==> src/rtl/sg_sequencer.sv <==
// sg_sequencer: eight-entry register-write step sequencer for the signal generator.
// Plays stored (address, data) steps back as single-cycle write strobes.
// The steps are spaced by a programmable interval.
// Build option: define SEQ_LOOP_EN to repeat the sequence until stop or reset.
// Without it, playback ends after one pass and pulses done.
//
// Host write port: host_we is a plain write enable with no back-pressure.
// Every cycle with host_we=1 writes host_wdata into store[host_sel] at that edge.
// The step store is writable in any state.
// A write that lands on the same edge that loads that step to the outputs
// issues the old contents.
module sg_sequencer #(
    parameter int STEPS = 8,
    parameter int DIV_W = 16
) (
    input  logic             clk,
    input  logic             rst_n,
    input  logic             host_we,
    input  logic [2:0]       host_sel,
    input  logic [7:0]       host_wdata,
    input  logic             start,
    input  logic             stop,
    input  logic [2:0]       length,
    input  logic [DIV_W-1:0] interval,
    output logic             sg_write_strobe,
    output logic [2:0]       sg_address,
    output logic [4:0]       sg_data,
    output logic             busy,
    output logic [2:0]       step_idx,
    output logic             done
);

    typedef enum logic [1:0] {
        IDLE  = 2'd0,
        ISSUE = 2'd1,
        WAIT  = 2'd2
    } state_t;

    localparam logic [DIV_W-1:0] CNT_ONE = {{(DIV_W-1){1'b0}}, 1'b1};

    state_t           state_q, state_d;
    logic [7:0]       store_q [STEPS];
    logic [2:0]       len_q, len_d;
    logic [DIV_W-1:0] int_q, int_d;
    logic [DIV_W-1:0] cnt_q, cnt_d;
    logic [2:0]       idx_q, idx_d;
    logic [2:0]       addr_q, addr_d;
    logic [4:0]       data_q, data_d;
    logic             strobe_q;
    logic             busy_q;
    logic             done_q, done_d;

    logic [2:0]       nxt_idx;
    logic [7:0]       first_entry;
    logic [7:0]       next_entry;

    // Step store: host writes land on the clock edge, independent of playback.
    always_ff @(posedge clk) begin
        if (!rst_n) begin
            for (int i = 0; i < STEPS; i++) begin
                store_q[i] <= 8'h00;
            end
        end else if (host_we) begin
            store_q[host_sel] <= host_wdata;
        end
    end

    // Store read ports: step 0 and the step following the current one.
    always_comb begin
        nxt_idx     = idx_q + 3'd1;
        first_entry = store_q[0];
        next_entry  = store_q[nxt_idx];
    end

    // Next-state and next-output logic; stop overrides every transition.
    always_comb begin
        state_d = state_q;
        len_d   = len_q;
        int_d   = int_q;
        cnt_d   = cnt_q;
        idx_d   = idx_q;
        addr_d  = addr_q;
        data_d  = data_q;
        done_d  = 1'b0;

        if (stop) begin
            state_d = IDLE;
        end else begin
            case (state_q)
                IDLE: begin
                    if (start) begin
                        state_d = ISSUE;
                        len_d   = length;
                        int_d   = interval;
                        idx_d   = 3'd0;
                        addr_d  = first_entry[2:0];
                        data_d  = first_entry[7:3];
                    end
                end
                ISSUE: begin
                    // An interval of 0 behaves as 1: counter starts at 0.
                    state_d = WAIT;
                    if (int_q == '0) begin
                        cnt_d = '0;
                    end else begin
                        cnt_d = int_q - CNT_ONE;
                    end
                end
                WAIT: begin
                    if (cnt_q != '0) begin
                        cnt_d = cnt_q - CNT_ONE;
                    end else if (idx_q < len_q) begin
                        state_d = ISSUE;
                        idx_d   = nxt_idx;
                        addr_d  = next_entry[2:0];
                        data_d  = next_entry[7:3];
                    end else begin
`ifdef SEQ_LOOP_EN
                        // Wrap to step 0 with the usual spacing.
                        state_d = ISSUE;
                        idx_d   = 3'd0;
                        addr_d  = first_entry[2:0];
                        data_d  = first_entry[7:3];
`else
                        // One-shot end: done coincides with the first IDLE cycle.
                        state_d = IDLE;
                        done_d  = 1'b1;
`endif
                    end
                end
                default: begin
                    state_d = IDLE;
                end
            endcase
        end
    end

    // State, captured parameters, counter and registered outputs.
    always_ff @(posedge clk) begin
        if (!rst_n) begin
            state_q  <= IDLE;
            len_q    <= 3'd0;
            int_q    <= '0;
            cnt_q    <= '0;
            idx_q    <= 3'd0;
            addr_q   <= 3'd0;
            data_q   <= 5'd0;
            strobe_q <= 1'b0;
            busy_q   <= 1'b0;
            done_q   <= 1'b0;
        end else begin
            state_q  <= state_d;
            len_q    <= len_d;
            int_q    <= int_d;
            cnt_q    <= cnt_d;
            idx_q    <= idx_d;
            addr_q   <= addr_d;
            data_q   <= data_d;
            strobe_q <= (state_d == ISSUE);
            busy_q   <= (state_d != IDLE);
            done_q   <= done_d;
        end
    end

    assign sg_write_strobe = strobe_q;
    assign sg_address      = addr_q;
    assign sg_data         = data_q;
    assign busy            = busy_q;
    assign step_idx        = idx_q;
    assign done            = done_q;

endmodule
==> config.mk <==
export PLATFORM = asap7
export DESIGN_NAME = sg_sequencer
export DESIGN_NICKNAME = d
export VERILOG_FILES = /design/src/rtl/sg_sequencer.sv
export SDC_FILE = /design/constraint.sdc
export NUM_CORES = 1
export LEC_CHECK = 0
export ABC_AREA = 0
export BUFFER_PORTS_ARGS = -buffer_cell BUFx2_ASAP7_75t_R
export CORE_AREA = 1 1 13.8 14
export CORNER = WC
export CTS_CLUSTER_SIZE = 30
export DETAILED_ROUTE_END_ITERATION = 6
export DIE_AREA = 0 0 14.8 15
export GPL_TIMING_DRIVEN = 0
export PLACE_DENSITY = 0.75
export SLEW_MARGIN = 10
export SYNTH_ARGS = -nofsm -noshare
export SYNTH_HDL_FRONTEND = slang
export SYNTH_SLANG_ARGS = --single-unit
export TNS_END_PERCENT = 20
==> constraint.sdc <==
# times in ps, capacitances in fF
create_clock -name clk -period 630 [get_ports clk]
set_input_delay 126 -clock clk [delete_from_list [all_inputs] [get_ports clk]]
set_output_delay 126 -clock clk [all_outputs]
set_load 5 [all_outputs]
== Yosys cells after proc, flatten, opt, wreduce, memory -nomap -nowiden ==
Memory sizes are Yosys's and may differ from the RTL's.
Index checks and enable logic that the tools add are counted.

* Memories: 1
* Word-level logic and storage cells: 64
* Memory bits (writable): 64
* Bits of input ports: 35
* Output and inout bits: 14
* Register bits after elaboration: 51

* $lt $le $gt $ge: 1
* Muxes and demuxes: 28
* Equal/unequal tests: 7
* $add $sub $neg: 3
* Bitwise gates (word level): 3
* Reductions and logical operators: 11

{| class="wikitable"
|+ Memories
! name !! depth !! bits a word !! read ports !! clocked after memory_dff !! wr ports !! RTL line !! RTL
|-
| store_q || 8 || 8 || 2 || 0 || 8 || 42 || <nowiki>logic [7:0] store_q [STEPS];</nowiki>
|}

{| class="wikitable"
|+ Operators with widths
! operator !! number
|-
| 16-bit 2-to-1 mux || 2
|-
| 16-bit one-hot mux with 2 select lines || 1
|-
| 16-bit by 1-bit subtractor with 16-bit output (second input constant) || 2
|-
| 3-bit 2-to-1 mux || 7
|-
| 16-bit zero test || 1
|-
| 16-bit nonzero test || 1
|-
| 5-bit 2-to-1 mux || 3
|-
| 3-bit one-hot mux with 2 select lines || 2
|-
| 5-bit one-hot mux with 2 select lines || 1
|-
| 8-bit 2-to-1 mux || 1
|-
| 2-bit inequality test (second input constant) || 4
|-
| 8-bit OR reduction || 1
|-
| 1-bit 2-to-1 mux || 7
|-
| 2-bit 2-to-1 mux || 3
|-
| 2-bit one-hot mux with 3 select lines || 1
|-
| 3-bit AND reduction || 2
|-
| 2-bit nonzero test || 3
|-
| 5-bit AND reduction || 1
|-
| 2-bit by 1-bit == test with 1-bit output (second input constant) || 2
|-
| 4-bit OR reduction || 1
|-
| 3-bit by 1-bit adder with 3-bit output (second input constant) || 1
|-
| 3-bit less-than comparator || 1
|-
| 1-bit NOT || 3
|-
| 2-bit == test (second input constant) || 1
|-
| 2-bit zero test || 1
|}

== Longest topological paths before layout ==
Gate-level depths: netlist of the first run.

* Word-level depth: 6
* Mapped depth: 9
* Mapped depth without buffers: 6

== Worst setup path before layout of the first run ==
No wires, ideal clock.

* Path kind: flip-flop to flip-flop
* Start point: register idx_q[2], in the netlist step_idx[2]
* End point: register addr_q[2], in the netlist sg_address[2]
* Setup time: 26.8 ps
* Path slack: 152.0 ps
* Path buffers: 2
* Stages on the path, launching flop included: 9
* Required time: 603.2 ps
* Clock period less this slack: 478.0 ps
* Arrival time: 451.2 ps
* Cells stage by stage: DFFHQNx1 > INVx2 > OA211x2 > OA31x2 > OR4x1 > BUFx6f > NAND2x1 > OA211x2 > BUFx6f

* Word-level cells in the longest chain between the ends: 5
* Elaborated cells on any way between the ends: 8
* Those cells by class: 1 x add/sub; 1 x order compare; 1 x eq/ne; 3 x mux; 1 x reduce/logical; 1 x memory

{| class="wikitable"
|+ RTL lines
! element !! RTL line !! RTL
|-
| start: declaration || 46 || <nowiki>logic [2:0] idx_q, idx_d;</nowiki>
|-
| start signal: assignment || 156 || <nowiki>idx_q <= idx_d;</nowiki>
|-
| 3-bit by 1-bit adder with 3-bit output || 70 || <nowiki>nxt_idx = idx_q + 3'd1;</nowiki>
|-
| memory 8 x 8 bit || n/a ||
|-
| 3-bit 2-to-1 mux || 112 || <nowiki>end else if (idx_q < len_q) begin</nowiki>
|-
| 3-bit 2-to-1 mux || 110 || <nowiki>if (cnt_q != '0) begin</nowiki>
|-
| 3-bit one-hot mux with 2 select lines || 89 || <nowiki>case (state_q)</nowiki>
|-
| end signal: assignment || 157 || <nowiki>addr_q <= addr_d;</nowiki>
|-
| end: declaration || 47 || <nowiki>logic [2:0] addr_q, addr_d;</nowiki>
|}

Parallel ways exist; a longest one is shown, timed or not. The select of a mux whose other input is x is not followed.
A chain may end at the register's enable or synchronous reset.

== Final worst setup path of the first run ==
* Start point: register idx_q[0], in the netlist step_idx[0]
* End point: output step_idx[0]

{| class="wikitable"
|+ RTL lines
! element !! RTL line !! RTL
|-
| end: declaration || 29 || <nowiki>output logic [2:0] step_idx,</nowiki>
|}

No word-level cell between the ends.

==> results of run 1 <==
worst max-delay path: stages, from the launching register on:
cell,delay [ps]
DFFHQNx1_ASAP7_75t_R,83
INVx1_ASAP7_75t_R,31
BUFx2_ASAP7_75t_R,52
BUFx2_ASAP7_75t_R,57
BUFx2_ASAP7_75t_R,53
cells by family (layout without fill, tap and decap cells):
group | Yosys count | count (layout)
AND/OR/NAND/NOR | 227 | 227
AO/OA/AOI/OAI | 196 | 196
buffers and inverters | 178 | 258
flip-flops | 114 | 114
XOR/XNOR | 11 | 11
cells in the final DEF, fill, tap and decap left out, types with 3 or more instances in the layout:
cell,instances
AND2x2_ASAP7_75t_R,17
AND2x4_ASAP7_75t_R,3
AND3x1_ASAP7_75t_R,82
AND4x1_ASAP7_75t_R,11
AND4x2_ASAP7_75t_R,3
AO21x1_ASAP7_75t_R,76
AO221x1_ASAP7_75t_R,6
AO32x1_ASAP7_75t_R,17
AOI21x1_ASAP7_75t_R,4
BUFx10_ASAP7_75t_R,18
BUFx2_ASAP7_75t_R,108
BUFx3_ASAP7_75t_R,5
BUFx4f_ASAP7_75t_R,4
BUFx6f_ASAP7_75t_R,10
DFFHQNx1_ASAP7_75t_R,114
INVx1_ASAP7_75t_R,100
INVx2_ASAP7_75t_R,3
INVx3_ASAP7_75t_R,5
NAND2x1_ASAP7_75t_R,68
NOR2x1_ASAP7_75t_R,9
NOR3x1_ASAP7_75t_R,3
OA211x2_ASAP7_75t_R,60
OA21x2_ASAP7_75t_R,14
OA31x2_ASAP7_75t_R,3
OA33x2_ASAP7_75t_R,6
OAI21x1_ASAP7_75t_R,5
OR3x1_ASAP7_75t_R,20
XNOR2x2_ASAP7_75t_R,10
where the power goes:
group	switching, uW	internal [uW]	total, uW
logic	32.0	36.1	69.1
registers	5.98	178	184
clock network	71.6	124	196
worst max path at each step:
stage / endpoint / slack, ps / depth (start not counted)
6_report: step_idx[0] / 101 / 4
5_1_grt: step_idx[0] / 88 / 4
4_1_cts: step_idx[0] / 104 / 4
3_5_place_dp: sg_data[2] / 117 / 8
3_3_place_gp: sg_address[1] / 119 / 8
2_1_floorplan: sg_address[2] / 152 / 8
registers in the layout (all words and copies together), names as in the netlist:
register    count
store_q        64
cnt_q          16
int_q          16
sg_data         5
len_q           3
sg_address      3
step_idx        3
state_q         2
busy            1
done            1
through the flow:
step                      setup slack (ps)  cell area, um^2  total power [uW]
after floorplan                        152             88.5               245
after global placement                 119             94.7               257
after detailed placement               117             94.7               258
after CTS                              104              100               449
after global routing                  88.1              100               459
final                                  101              100               449
cell type report:
class                      instances  area [um^2]
fill                             851         61.8
multi-input combinational        434         44.3
sequential                       114         33.2
buffer                            73         6.17
clock buffer                      26         4.78
inverter                         105         4.74
timing repair buffer              48         3.50
tap                               94         2.74
clock inverter                     6        0.467
routing by layer:
| metal | up-vias | wire (um) | track usage [%] |
|---|---|---|---|
| M7 | - | 0 | 0 |
| M6 | 0 | 0 | 0 |
| M5 | 2 | 67 | 3.52 |
| M4 | 77 | 300 | 3.97 |
| M3 | 591 | 951 | 21.3 |
| M2 | 3737 | 725 | 26.9 |
| M1 | 2625 | - | - |
==> report_table.html, run 1 <==
<table>
<tr><th>Metric</th><th>Value</th></tr>
<tr><th colspan="2">Pwr</th></tr>
<tr><td>Peak VDD IR</td><td>1470 uV</td></tr>
<tr><td>Total power per unit cell area</td><td>4490 nW/um^2</td></tr>
<tr><td>Leak</td><td>1.38 uW</td></tr>
<tr><th colspan="2">GRT</th></tr>
<tr><td>Overall routing resource usage</td><td>11.4%</td></tr>
<tr><td>Sum of overflow across all layers after global routing</td><td>0</td></tr>
<tr><td>Wire length of the first global-routing pass</td><td>3.14 mm</td></tr>
<tr><td>Maximum number of pins on one net before global-route repair</td><td>17</td></tr>
<tr><td>Number of global-route vias before repair</td><td>6256</td></tr>
<tr><th colspan="2">Synthesis</th></tr>
<tr><td>Primary FF master, synth</td><td>DFFHQNx1_ASAP7_75t_R</td></tr>
<tr><td>Largest family of logic cells by synthesized area</td><td>compound AO/OA/AOI/OAI gates</td></tr>
<tr><td>Post-synthesis async set-or-reset flop share</td><td>0%</td></tr>
<tr><td>Fraction of synthesized cell area in xor and xnor cells</td><td>1.99%</td></tr>
<tr><td>Top post-synthesis cells by count</td><td>DFFHQNx1_ASAP7_75t_R, INVx1_ASAP7_75t_R, AND3x1_ASAP7_75t_R</td></tr>
<tr><td>Post-synthesis share of cell area spent on and, or, nand and nor gates</td><td>23.9%</td></tr>
<tr><td>Gate count after technology mapping</td><td>726</td></tr>
<tr><td>Portion of synthesized cell area occupied by the leading cell type</td><td>37.6%</td></tr>
<tr><td>Sequential element share of the synthesized area</td><td>37.6%</td></tr>
<tr><td>Syn avg cell area</td><td>0.122 um^2</td></tr>
<tr><td>Netlist cell types</td><td>41</td></tr>
<tr><td>Cell type contributing the most total cell area after synthesis</td><td>DFFHQNx1_ASAP7_75t_R</td></tr>
<tr><td>Total standard cell area after synthesis</td><td>88.5 um^2</td></tr>
<tr><td>Compound-gate portion of the synthesized area</td><td>24.2%</td></tr>
<tr><td>Most frequently used cell type in the post-synthesis netlist</td><td>DFFHQNx1_ASAP7_75t_R</td></tr>
<tr><td>Post-synthesis share of cell area spent on full adders, half adders and majority gates</td><td>0%</td></tr>
<tr><td>Warnings from Yosys</td><td>1</td></tr>
<tr><td>Synth Register Bits</td><td>114</td></tr>
<tr><td>Most area-consuming cells after synthesis</td><td>DFFHQNx1_ASAP7_75t_R, AND3x1_ASAP7_75t_R, OA211x2_ASAP7_75t_R, AO21x1_ASAP7_75t_R, NAND2x1_ASAP7_75t_R</td></tr>
<tr><td>Post-synthesis net count</td><td>761</td></tr>
<tr><th colspan="2">STA</th></tr>
<tr><td>Maximum achievable frequency</td><td>1890 MHz</td></tr>
<tr><td>Final slew viol count</td><td>0</td></tr>
<tr><td>Slew at the pin closest to its max-slew limit</td><td>148 ps</td></tr>
<tr><td>Tightest slew margin relative to the limit</td><td>53.8%</td></tr>
<tr><td>Final critical-path share of the clock period</td><td>83.9%</td></tr>
<tr><td>Total Neg Setup Slack</td><td>0 ps</td></tr>
<tr><td>Clock period minus final worst setup slack</td><td>529 ps</td></tr>
<tr><td>Hold Violations, Final</td><td>0</td></tr>
<tr><td>Worst slack on hold paths</td><td>48.5 ps</td></tr>
<tr><td>Setup-failing EPs final</td><td>0</td></tr>
<tr><td>Unrepaired setup endpoints after global routing</td><td>false</td></tr>
<tr><td>Clock Skews</td><td>8.46 ps</td></tr>
<tr><th colspan="2">Worst setup path</th></tr>
<tr><td>Required time of the worst setup path</td><td>504 ps</td></tr>
<tr><td>Nature of the critical path startpoint</td><td>register</td></tr>
<tr><td>Critical path peak fanout</td><td>10</td></tr>
<tr><td>Setup slack, reg-to-reg</td><td>106 ps</td></tr>
<tr><td>Worst endpoint data arrival time</td><td>403 ps</td></tr>
<tr><td>Number of cells on the worst reg-to-reg path</td><td>8</td></tr>
<tr><td>FF-to-FF Start</td><td>state_q[1]</td></tr>
<tr><td>WS Path Type</td><td>register to output pin</td></tr>
<tr><td>CP Capture Type</td><td>output pin</td></tr>
<tr><td>Crit path from</td><td>step_idx[0]</td></tr>
<tr><td>End of the worst register-to-register path</td><td>sg_data[2]</td></tr>
<tr><th colspan="2">Floorplanning</th></tr>
<tr><td>Initial Util</td><td>54.7%</td></tr>
<tr><td>Area of the core</td><td>162 um^2</td></tr>
<tr><td>Area of the die</td><td>222 um^2</td></tr>
<tr><td>Count of standard-cell rows</td><td>47</td></tr>
<tr><td>Die width</td><td>14.8 um</td></tr>
<tr><td>Vertical extent of the die</td><td>15 um</td></tr>
<tr><td>Number of ports placed on the die boundary</td><td>49</td></tr>
<tr><th colspan="2">Layout</th></tr>
<tr><td>Relative area change from synthesis to final layout</td><td>13.0%</td></tr>
<tr><td>Share of layout cells above drive strength 1</td><td>35.4%</td></tr>
<tr><td>Final core utilization</td><td>61.8%</td></tr>
<tr><td>Final cell count without fillers</td><td>900</td></tr>
<tr><td>Net count of the finished layout</td><td>828</td></tr>
<tr><td>Number of inserted diodes</td><td>0</td></tr>
<tr><th colspan="2">Clocking</th></tr>
<tr><td>CTS tree</td><td>done</td></tr>
<tr><td>Level count of the clock H-tree</td><td>4</td></tr>
<tr><td>Resized cells post-CTS</td><td>0</td></tr>
<tr><td>Number of buffers created by CTS</td><td>17</td></tr>
<tr><td>CTS clk-pin slew, worst paths</td><td>21 ps</td></tr>
<tr><td>Post CTS Setup Buffer Count</td><td>0</td></tr>
<tr><td>Number of buffers inserted by hold repair at cts</td><td>0</td></tr>
<tr><td>Worst skew pair latency</td><td>125 ps</td></tr>
<tr><td>Number of clock sinks seen by CTS</td><td>114</td></tr>
<tr><td>Root buffer cell</td><td>BUFx4_ASAP7_75t_R</td></tr>
<tr><td>Number of buffers on the longest clock path</td><td>2</td></tr>
<tr><th colspan="2">Placement</th></tr>
<tr><td>Number of buffer cells added on primary ports</td><td>48</td></tr>
<tr><td>Dpl hpwl</td><td>1.48 mm</td></tr>
<tr><td>Routability cong.</td><td>0.620</td></tr>
<tr><td>Placed Instances</td><td>868</td></tr>
<tr><th colspan="2">Route</th></tr>
<tr><td>Total via count in the routed design</td><td>7032</td></tr>
<tr><td>First drt pass iteration count</td><td>4</td></tr>
<tr><td>Via density per instance</td><td>7.81</td></tr>
<tr><td>Routed WL per cell</td><td>2.27 um</td></tr>
<tr><td>DRT Wirelength</td><td>2.04 mm</td></tr>
<tr><td>Number of antenna-violating nets in the routed design</td><td>0</td></tr>
<tr><td>DRC viols</td><td>0</td></tr>
<tr><td>Detailed router's first-iteration violation count</td><td>221</td></tr>
<tr><th colspan="2">Worst hold path</th></tr>
<tr><td>Start point of the worst min-delay path</td><td>stop</td></tr>
<tr><td>Depth of the worst hold-timing path</td><td>3</td></tr>
<tr><td>Tightest Hold Check Type</td><td>primary input to register</td></tr>
<tr><td>Min-Delay Endpoint</td><td>done</td></tr>
<tr><th colspan="2">Run</th></tr>
<tr><td>Max-cap check violation count</td><td>0</td></tr>
<tr><th colspan="2">Status</th></tr>
<tr><td>Result of the run</td><td>complete, no violations</td></tr>
</table>
Note: power is estimated with default switching activity, not from simulation.
==> run 2: changes to the inputs <==
==> constraint.sdc (replaced) <==
# times in ps, capacitances in fF
create_clock -name clk -period 503 [get_ports clk]
set_input_delay 100.6 -clock clk [delete_from_list [all_inputs] [get_ports clk]]
set_output_delay 100.6 -clock clk [all_outputs]
set_load 5 [all_outputs]
==> run 2 against run 1 <==
Effect of this change:
- first-iteration DRC count grew 31%
- via count down 0.20%
- setup slack lost 97 ps
- utilization is 0.15 points higher
- flip-flop and latch count is the same
- combinational power is 26% higher
- hold slack got worse by 25 ps
- largest power group unchanged
==> report_table.html, run 2 (synthesis results as in run 1) <==
<table>
<tr><th>Metric</th><th>Value</th></tr>
<tr><th colspan="2">GRT</th></tr>
<tr><td>Maximum number of pins on one net before global-route repair</td><td>17 (unchanged)</td></tr>
<tr><td>Number of global-route vias before repair</td><td>6259 (was 6256)</td></tr>
<tr><td>Overall routing resource usage</td><td>11.4% (about the same)</td></tr>
<tr><td>Wire length of the first global-routing pass</td><td>3.15 mm (was 3.14 mm)</td></tr>
<tr><td>Sum of overflow across all layers after global routing</td><td>0 (unchanged)</td></tr>
<tr><th colspan="2">STA</th></tr>
<tr><td>Tightest slew margin relative to the limit</td><td>54.3% (was 53.8%)</td></tr>
<tr><td>Unrepaired setup endpoints after global routing</td><td>true (was false)</td></tr>
<tr><td>Setup-failing EPs final</td><td>0 (unchanged)</td></tr>
<tr><td>Final setup margin</td><td>4.22 ps (was 101 ps)</td></tr>
<tr><td>Final slew viol count</td><td>0 (unchanged)</td></tr>
<tr><td>Clock period minus final worst setup slack</td><td>499 ps</td></tr>
<tr><td>Worst slack on hold paths</td><td>23.2 ps (was 48.5 ps)</td></tr>
<tr><td>Clock Skews</td><td>8.12 ps (was 8.46 ps)</td></tr>
<tr><td>Final critical-path share of the clock period</td><td>99.2%</td></tr>
<tr><td>Maximum achievable frequency</td><td>2000 MHz</td></tr>
<tr><td>Hold Violations, Final</td><td>0 (unchanged)</td></tr>
<tr><td>Slew at the pin closest to its max-slew limit</td><td>146 ps (was 148 ps)</td></tr>
<tr><th colspan="2">Route</th></tr>
<tr><td>DRT Wirelength</td><td>2.05 mm (was 2.04 mm)</td></tr>
<tr><td>Total via count in the routed design</td><td>7018 (was 7032)</td></tr>
<tr><td>First drt pass iteration count</td><td>4 (unchanged)</td></tr>
<tr><td>Detailed router's first-iteration violation count</td><td>290 (was 221)</td></tr>
<tr><td>Routed WL per cell</td><td>2.28 um (was 2.27 um)</td></tr>
<tr><td>Number of antenna-violating nets in the routed design</td><td>0 (unchanged)</td></tr>
<tr><td>DRC viols</td><td>0 (unchanged)</td></tr>
<tr><td>Via density per instance</td><td>7.79 (was 7.81)</td></tr>
<tr><th colspan="2">Worst setup path</th></tr>
<tr><td>WS Path Type</td><td>register to register (was register to output pin)</td></tr>
<tr><td>Gate family responsible for the most delay along the worst path</td><td>simple AND/OR/NAND/NOR gates (was buffers and inverters)</td></tr>
<tr><td>Critical path peak fanout</td><td>10 (unchanged)</td></tr>
<tr><td>Required time of the worst setup path</td><td>606 ps (was 504 ps)</td></tr>
<tr><td>Nature of the critical path startpoint</td><td>register (unchanged)</td></tr>
<tr><td>Buffer and inverter count on the worst path</td><td>2 (was 4)</td></tr>
<tr><td>FF-to-FF Start</td><td>cnt_q[11] (was state_q[1])</td></tr>
<tr><td>Worst endpoint data arrival time</td><td>601 ps (was 403 ps)</td></tr>
<tr><td>Setup slack, reg-to-reg</td><td>4 ps (was 106 ps)</td></tr>
<tr><td>Number of cells on the worst reg-to-reg path</td><td>8 (unchanged)</td></tr>
<tr><td>Critical Path Max Stage Delay</td><td>111 ps (was 83 ps)</td></tr>
<tr><td>CP Capture Type</td><td>register (was output pin)</td></tr>
<tr><td>Crit path cell chain</td><td>AND5x2, NAND2x1, OA31x2, OR4x1, BUFx6f, NAND2x1, OA211x2, BUFx6f (was INVx1, BUFx2, BUFx2, BUFx2)</td></tr>
<tr><td>Cell at the slowest stage of the critical path</td><td>DFFHQNx1_ASAP7_75t_R (unchanged)</td></tr>
<tr><td>End of the worst register-to-register path</td><td>sg_data[2] (unchanged)</td></tr>
<tr><th colspan="2">Pwr</th></tr>
<tr><td>Total power per unit cell area</td><td>5610 nW/um^2 (was 4490 nW/um^2)</td></tr>
<tr><td>Peak VDD IR</td><td>1840 uV (was 1470 uV)</td></tr>
<tr><td>Leak</td><td>1.39 uW (was 1.38 uW)</td></tr>
<tr><th colspan="2">Floorplanning</th></tr>
<tr><td>Number of ports placed on the die boundary</td><td>49 (unchanged)</td></tr>
<tr><td>Initial Util</td><td>54.7% (unchanged)</td></tr>
<tr><td>Vertical extent of the die</td><td>15 um (unchanged)</td></tr>
<tr><td>Count of standard-cell rows</td><td>47 (unchanged)</td></tr>
<tr><td>Area of the core</td><td>162 um^2 (unchanged)</td></tr>
<tr><td>Die width</td><td>14.8 um (unchanged)</td></tr>
<tr><td>Area of the die</td><td>222 um^2 (unchanged)</td></tr>
<tr><th colspan="2">Clocking</th></tr>
<tr><td>CTS tree</td><td>done (unchanged)</td></tr>
<tr><td>CTS clk-pin slew, worst paths</td><td>23 ps (was 21 ps)</td></tr>
<tr><td>Root buffer cell</td><td>BUFx4_ASAP7_75t_R (unchanged)</td></tr>
<tr><td>Number of clock sinks seen by CTS</td><td>114 (unchanged)</td></tr>
<tr><td>Level count of the clock H-tree</td><td>4 (unchanged)</td></tr>
<tr><td>Worst skew pair latency</td><td>124 ps (was 125 ps)</td></tr>
<tr><td>Number of buffers created by CTS</td><td>17 (unchanged)</td></tr>
<tr><td>Number of buffers on the longest clock path</td><td>2 (unchanged)</td></tr>
<tr><th colspan="2">Layout</th></tr>
<tr><td>Number of inserted diodes</td><td>0 (unchanged)</td></tr>
<tr><td>Leading cell type in the layout, fill and taps excluded</td><td>DFFHQNx1_ASAP7_75t_R (unchanged)</td></tr>
<tr><td>Number of flip-flops in the largest register</td><td>64 (unchanged)</td></tr>
<tr><td>Relative area change from synthesis to final layout</td><td>13.3% (was 13.0%)</td></tr>
<tr><td>Registers with the most flip-flops</td><td>store_q (64), cnt_q (16), int_q (16) (unchanged)</td></tr>
<tr><td>Net count of the finished layout</td><td>829 (was 828)</td></tr>
<tr><td>Share of layout cells above drive strength 1</td><td>35.6% (was 35.4%)</td></tr>
<tr><td>Top library cells by usage in the layout, fill and taps aside</td><td>DFFHQNx1_ASAP7_75t_R, BUFx2_ASAP7_75t_R, INVx1_ASAP7_75t_R (unchanged)</td></tr>
<tr><td>Largest register by flop count</td><td>store_q (unchanged)</td></tr>
<tr><th colspan="2">Placement</th></tr>
<tr><td>Worst slack at placement</td><td>-9.68 ps (was 117 ps)</td></tr>
<tr><td>Number of buffer cells added on primary ports</td><td>48 (unchanged)</td></tr>
<tr><td>Routability cong.</td><td>0.620 (unchanged)</td></tr>
<tr><td>Dpl hpwl</td><td>1.48 mm (unchanged)</td></tr>
<tr><th colspan="2">Worst hold path</th></tr>
<tr><td>Min-Delay Endpoint</td><td>done (unchanged)</td></tr>
<tr><td>Start point of the worst min-delay path</td><td>stop (unchanged)</td></tr>
<tr><td>Tightest Hold Check Type</td><td>primary input to register (unchanged)</td></tr>
<tr><td>Depth of the worst hold-timing path</td><td>3 (unchanged)</td></tr>
<tr><th colspan="2">Run</th></tr>
<tr><td>Max-cap check violation count</td><td>0 (unchanged)</td></tr>
<tr><th colspan="2">Status</th></tr>
<tr><td>Result of the run</td><td>complete, no violations (unchanged)</td></tr>
</table>
==> run 2: changes by cell type in the layout (fill, tap and decap cells not counted), sizes merged <==
cell	previous run	this run
BUF	147	148
==> run 2: where the power goes <==
group,internal (uW),switching (uW)
clock,155,89.7
sequential,223,7.50
combinational,45.7,40.4
total,424,138
==> run 2: area by class of cell <==
| class | instances | area [um^2] |
|---|---|---|
| Tap cell | 94 | 2.74 |
| Clock inverter | 6 | 0.467 |
| Fill cell | 846 | 61.5 |
| Sequential cell | 114 | 33.2 |
| Buffer | 72 | 6.09 |
| Inverter | 105 | 4.74 |
| Clock buffer | 26 | 4.78 |
| Timing Repair Buffer | 50 | 3.65 |
| Multi-Input combinational cell | 434 | 44.5 |
==> run 2: metrics by stage <==
step / util [%] / instance area, um^2 / setup TNS (ps) / power [uW] / instances
after floorplan: - / 88.5 / 0 / 306 / 726
after global placement: 58.6 / 94.7 / -47.9 / 322 / 868
after detailed placement: 58.6 / 94.7 / -47.3 / 323 / 868
after CTS: 61.9 / 100 / 0 / 562 / 902
after global routing: 62.0 / 100 / -0.541 / 575 / 901
final: 62.0 / 100 / 0 / 563 / 901
==> run 2: worst max-delay path by stage <==
stage | depth (start not counted) | from | endpoint
global route | 8 | step_idx[2] | sg_data[2]
global placement | 8 | state_q[1] | sg_address[1]
floorplan | 8 | step_idx[2] | sg_address[2]
CTS | 4 | step_idx[0] | step_idx[0]
detailed placement | 8 | state_q[1] | sg_data[2]
finish | 8 | cnt_q[11] | sg_data[2]
==> run 2: worst reg2reg max path, stage delays in order (launching register included) <==
cell                  delay, ps
DFFHQNx1_ASAP7_75t_R        111
AND5x2_ASAP7_75t_R           79
NAND2x1_ASAP7_75t_R          22
OA31x2_ASAP7_75t_R           38
OR4x1_ASAP7_75t_R            90
BUFx6f_ASAP7_75t_R           51
NAND2x1_ASAP7_75t_R          19
OA211x2_ASAP7_75t_R          43
BUFx6f_ASAP7_75t_R           24
==> run 2: per-layer routing <==
metal,vias to the layer above,global-route usage [%],wire length (um)
M7,-,0,0
M6,0,0,0
M5,0,3.52,68
M4,73,3.97,308
M3,594,21.4,948
M2,3724,27.0,727
M1,2627,-,-
==> run 2: timing repair <==
item / 4_1_cts / 5_1_grt
hold buffers: 0 / 0
gates resized for setup: 0 / 1
pin swaps: 1 / 3
setup buffers: 2 / 0
endpoints found under the setup margin: 6 / 6
==> run 3: changes to the inputs <==
--- a/config.mk
+++ b/config.mk
@@ -9,6 +9,7 @@
 export BUFFER_PORTS_ARGS = -buffer_cell BUFx2_ASAP7_75t_R
 export CORE_AREA = 1 1 13.8 14
 export CORNER = WC
+export CTS_BUF_LIST = BUFx8_ASAP7_75t_R
 export CTS_CLUSTER_SIZE = 30
 export DETAILED_ROUTE_END_ITERATION = 6
 export DIE_AREA = 0 0 14.8 15
==> run 3 against run 2 <==
Effect of this change:
- largest power group is now sequential cells
- non-clock buffer count grew 4
- cell area shrank 0.83%
- die area is the same
- via count grew 0.50%
- clock power shrank 20%
- flip-flop and latch count is the same
- power shrank 8.6%
- maximum frequency shrank 0.46%
- global-route usage is essentially flat
- sequential power is essentially flat
- critical path depth is the same
- routed wire length is essentially flat
- highest routed layer is now M6
==> report_table.html, run 3 (synthesis results as in run 1) <==
<table>
<tr><th>Metric</th><th>Value</th></tr>
<tr><th colspan="2">Status</th></tr>
<tr><td>Result of the run</td><td>complete, no violations (unchanged)</td></tr>
<tr><th colspan="2">Layout</th></tr>
<tr><td>Leading cell type in the layout, fill and taps excluded</td><td>DFFHQNx1_ASAP7_75t_R (unchanged)</td></tr>
<tr><td>Share of layout cells above drive strength 1</td><td>35.4% (was 35.6%)</td></tr>
<tr><td>Fill cell count</td><td>869 (was 846)</td></tr>
<tr><td>Number of inserted diodes</td><td>0 (unchanged)</td></tr>
<tr><td>Final cell count without fillers</td><td>905 (was 901)</td></tr>
<tr><td>Registers with the most flip-flops</td><td>store_q (64), cnt_q (16), int_q (16) (unchanged)</td></tr>
<tr><td>Largest register by flop count</td><td>store_q (unchanged)</td></tr>
<tr><td>Net count of the finished layout</td><td>833 (was 829)</td></tr>
<tr><td>Area of all placed cells without fillers</td><td>99.4 um^2 (was 100 um^2)</td></tr>
<tr><td>Number of flip-flops in the largest register</td><td>64 (unchanged)</td></tr>
<tr><td>Relative area change from synthesis to final layout</td><td>12.3% (was 13.3%)</td></tr>
<tr><td>Top library cells by usage in the layout, fill and taps aside</td><td>DFFHQNx1_ASAP7_75t_R, BUFx2_ASAP7_75t_R, INVx1_ASAP7_75t_R (unchanged)</td></tr>
<tr><th colspan="2">STA</th></tr>
<tr><td>Clock period minus final worst setup slack</td><td>501 ps (was 499 ps)</td></tr>
<tr><td>Tightest slew margin relative to the limit</td><td>54.5% (was 54.3%)</td></tr>
<tr><td>Maximum achievable frequency</td><td>2000 MHz (about the same)</td></tr>
<tr><td>Clock Skews</td><td>6.53 ps (was 8.12 ps)</td></tr>
<tr><td>Hold Violations, Final</td><td>0 (unchanged)</td></tr>
<tr><td>Final slew viol count</td><td>0 (unchanged)</td></tr>
<tr><td>Slew at the pin closest to its max-slew limit</td><td>146 ps (about the same)</td></tr>
<tr><td>Total Neg Setup Slack</td><td>0 ps (unchanged)</td></tr>
<tr><td>Final critical-path share of the clock period</td><td>99.6% (was 99.2%)</td></tr>
<tr><td>Final setup margin</td><td>1.91 ps (was 4.22 ps)</td></tr>
<tr><td>Setup-failing EPs final</td><td>0 (unchanged)</td></tr>
<tr><th colspan="2">Worst setup path</th></tr>
<tr><td>Nature of the critical path startpoint</td><td>register (unchanged)</td></tr>
<tr><td>Critical Path Max Stage Delay</td><td>105 ps (was 111 ps)</td></tr>
<tr><td>Required time of the worst setup path</td><td>574 ps (was 606 ps)</td></tr>
<tr><td>Most common cell type on the critical path</td><td>BUFx6f_ASAP7_75t_R</td></tr>
<tr><td>Buffer and inverter count on the worst path</td><td>2 (unchanged)</td></tr>
<tr><td>Critical path peak fanout</td><td>10 (unchanged)</td></tr>
<tr><td>Worst endpoint data arrival time</td><td>572 ps (was 601 ps)</td></tr>
<tr><td>WS Path Type</td><td>register to register (unchanged)</td></tr>
<tr><td>CP Capture Type</td><td>register (unchanged)</td></tr>
<tr><td>Gate family responsible for the most delay along the worst path</td><td>simple AND/OR/NAND/NOR gates (unchanged)</td></tr>
<tr><td>Crit path cell chain</td><td>AND5x2, NAND2x2, OA31x2, OR4x1, BUFx6f, NAND2x1, OA211x2, BUFx6f (was AND5x2, NAND2x1, OA31x2, OR4x1, BUFx6f, NAND2x1, OA211x2, BUFx6f)</td></tr>
<tr><td>Cell at the slowest stage of the critical path</td><td>DFFHQNx1_ASAP7_75t_R (unchanged)</td></tr>
<tr><th colspan="2">Placement</th></tr>
<tr><td>Dpl hpwl</td><td>1.48 mm (unchanged)</td></tr>
<tr><td>Routability cong.</td><td>0.620 (unchanged)</td></tr>
<tr><td>Dpl cell area</td><td>94.7 um^2 (unchanged)</td></tr>
<tr><td>Number of buffer cells added on primary ports</td><td>48 (unchanged)</td></tr>
<tr><td>Worst slack at placement</td><td>-9.68 ps (unchanged)</td></tr>
<tr><td>Placed Instances</td><td>868 (unchanged)</td></tr>
<tr><th colspan="2">Route</th></tr>
<tr><td>Total via count in the routed design</td><td>7053 (was 7018)</td></tr>
<tr><td>M4 wire length</td><td>291 um (was 308 um)</td></tr>
<tr><td>Detailed router's first-iteration violation count</td><td>246 (was 290)</td></tr>
<tr><td>Via density per instance</td><td>7.79 (about the same)</td></tr>
<tr><td>Routed length on M3</td><td>945 um (was 948 um)</td></tr>
<tr><td>Routed WL per cell</td><td>2.27 um (was 2.28 um)</td></tr>
<tr><td>DRC viols</td><td>0 (unchanged)</td></tr>
<tr><td>DRT Wirelength</td><td>2.05 mm (about the same)</td></tr>
<tr><td>Number of antenna-violating nets in the routed design</td><td>0 (unchanged)</td></tr>
<tr><td>First drt pass iteration count</td><td>4 (unchanged)</td></tr>
<tr><td>DRT M2 WL</td><td>741 um (was 727 um)</td></tr>
<tr><th colspan="2">GRT</th></tr>
<tr><td>Maximum number of pins on one net before global-route repair</td><td>17 (unchanged)</td></tr>
<tr><td>Wire length of the first global-routing pass</td><td>3.14 mm (was 3.15 mm)</td></tr>
<tr><td>Overall routing resource usage</td><td>11.3% (was 11.4%)</td></tr>
<tr><td>Sum of overflow across all layers after global routing</td><td>0 (unchanged)</td></tr>
<tr><td>Number of global-route vias before repair</td><td>6231 (was 6259)</td></tr>
<tr><th colspan="2">Run</th></tr>
<tr><td>Max-cap check violation count</td><td>0 (unchanged)</td></tr>
<tr><th colspan="2">Pwr</th></tr>
<tr><td>Post-layout power</td><td>514 uW (was 563 uW)</td></tr>
<tr><td>Leak</td><td>1.36 uW (was 1.39 uW)</td></tr>
<tr><td>Peak VDD IR</td><td>1680 uV (was 1840 uV)</td></tr>
<tr><td>Total power per unit cell area</td><td>5170 nW/um^2 (was 5610 nW/um^2)</td></tr>
<tr><th colspan="2">Floorplanning</th></tr>
<tr><td>Area of the die</td><td>222 um^2 (unchanged)</td></tr>
<tr><td>Die width</td><td>14.8 um (unchanged)</td></tr>
<tr><td>Count of standard-cell rows</td><td>47 (unchanged)</td></tr>
<tr><td>Number of ports placed on the die boundary</td><td>49 (unchanged)</td></tr>
<tr><td>Area of the core</td><td>162 um^2 (unchanged)</td></tr>
<tr><td>Initial Util</td><td>54.7% (unchanged)</td></tr>
<tr><td>Vertical extent of the die</td><td>15 um (unchanged)</td></tr>
<tr><th colspan="2">Clocking</th></tr>
<tr><td>Worst skew pair latency</td><td>91 ps (was 124 ps)</td></tr>
<tr><td>Number of buffers on the longest clock path</td><td>2 (unchanged)</td></tr>
<tr><td>Number of clock sinks seen by CTS</td><td>114 (unchanged)</td></tr>
<tr><td>Resized cells post-CTS</td><td>0 (unchanged)</td></tr>
<tr><td>Root buffer cell</td><td>BUFx8_ASAP7_75t_R (was BUFx4_ASAP7_75t_R)</td></tr>
<tr><td>CTS tree</td><td>done (unchanged)</td></tr>
<tr><td>CTS clk-pin slew, worst paths</td><td>22 ps (was 23 ps)</td></tr>
<tr><td>Number of buffers created by CTS</td><td>17 (unchanged)</td></tr>
<tr><td>Level count of the clock H-tree</td><td>4 (unchanged)</td></tr>
<tr><th colspan="2">Worst hold path</th></tr>
<tr><td>Tightest Hold Check Type</td><td>primary input to register (unchanged)</td></tr>
</table>
run 3: worst min-delay path: stages:
cell and delay, ps:
BUFx2_ASAP7_75t_R 28, INVx1_ASAP7_75t_R 13, AND4x2_ASAP7_75t_R 24
run 3: layer usage:
layer	global-route usage [%]	part of all wire (%)	vias to the layer above
M7	0	0	-
M6	0	0.049	0
M5	3.54	3.5	5
M4	4.03	14	77
M3	21.2	46	583
M2	26.9	36	3753
M1	-	-	2635
run 3: timing repair:
| action | in CTS | in global routing |
|---|---|---|
| hold buffers | 0 | 0 |
| setup buffers | 1 | 4 |
| pin swaps | 0 | 2 |
| endpoints found under the setup margin | 6 | 6 |
run 3: area by class of cell:
cell class	count	area [um^2]	area share, %
plain buffers	73	6.17	6.21
repair buffers	53	3.86	3.89
flip-flops and latches	114	33.2	33.5
multi-input cells	434	44.3	44.6
inverters	105	4.74	4.77
clock inverters	12	0.802	0.807
well taps	94	2.74	2.76
clock buffers	20	3.50	3.52
run 3: through the flow:
stage | util, % | hold WS [ps]
5_1_grt | 61.4 | 54.7
3_5_place_dp | 58.6 | 102
6_report | 61.4 | 56.4
3_3_place_gp | 58.6 | 99.5
2_1_floorplan | - | 94.8
4_1_cts | 61.3 | 55.5
run 3: worst paths after layout:
check,cells past startpoint,to,slack (ps),start
max,8,sg_data[2],2,cnt_q[0]
min,3,done,56,stop
max reg2reg,8,sg_data[2],2,cnt_q[0]
min reg2reg,1,cnt_q[14],105,cnt_q[14]
run 3: power by group:
part | leakage, uW | internal [uW] | switching [uW] | total, uW
Combinational | 0.992 | 45.8 | 40.6 | 87.4
Clock | 0.0770 | 111 | 85.2 | 196
Sequential | 0.296 | 223 | 7.45 | 230
Total | 1.36 | 380 | 133 | 514
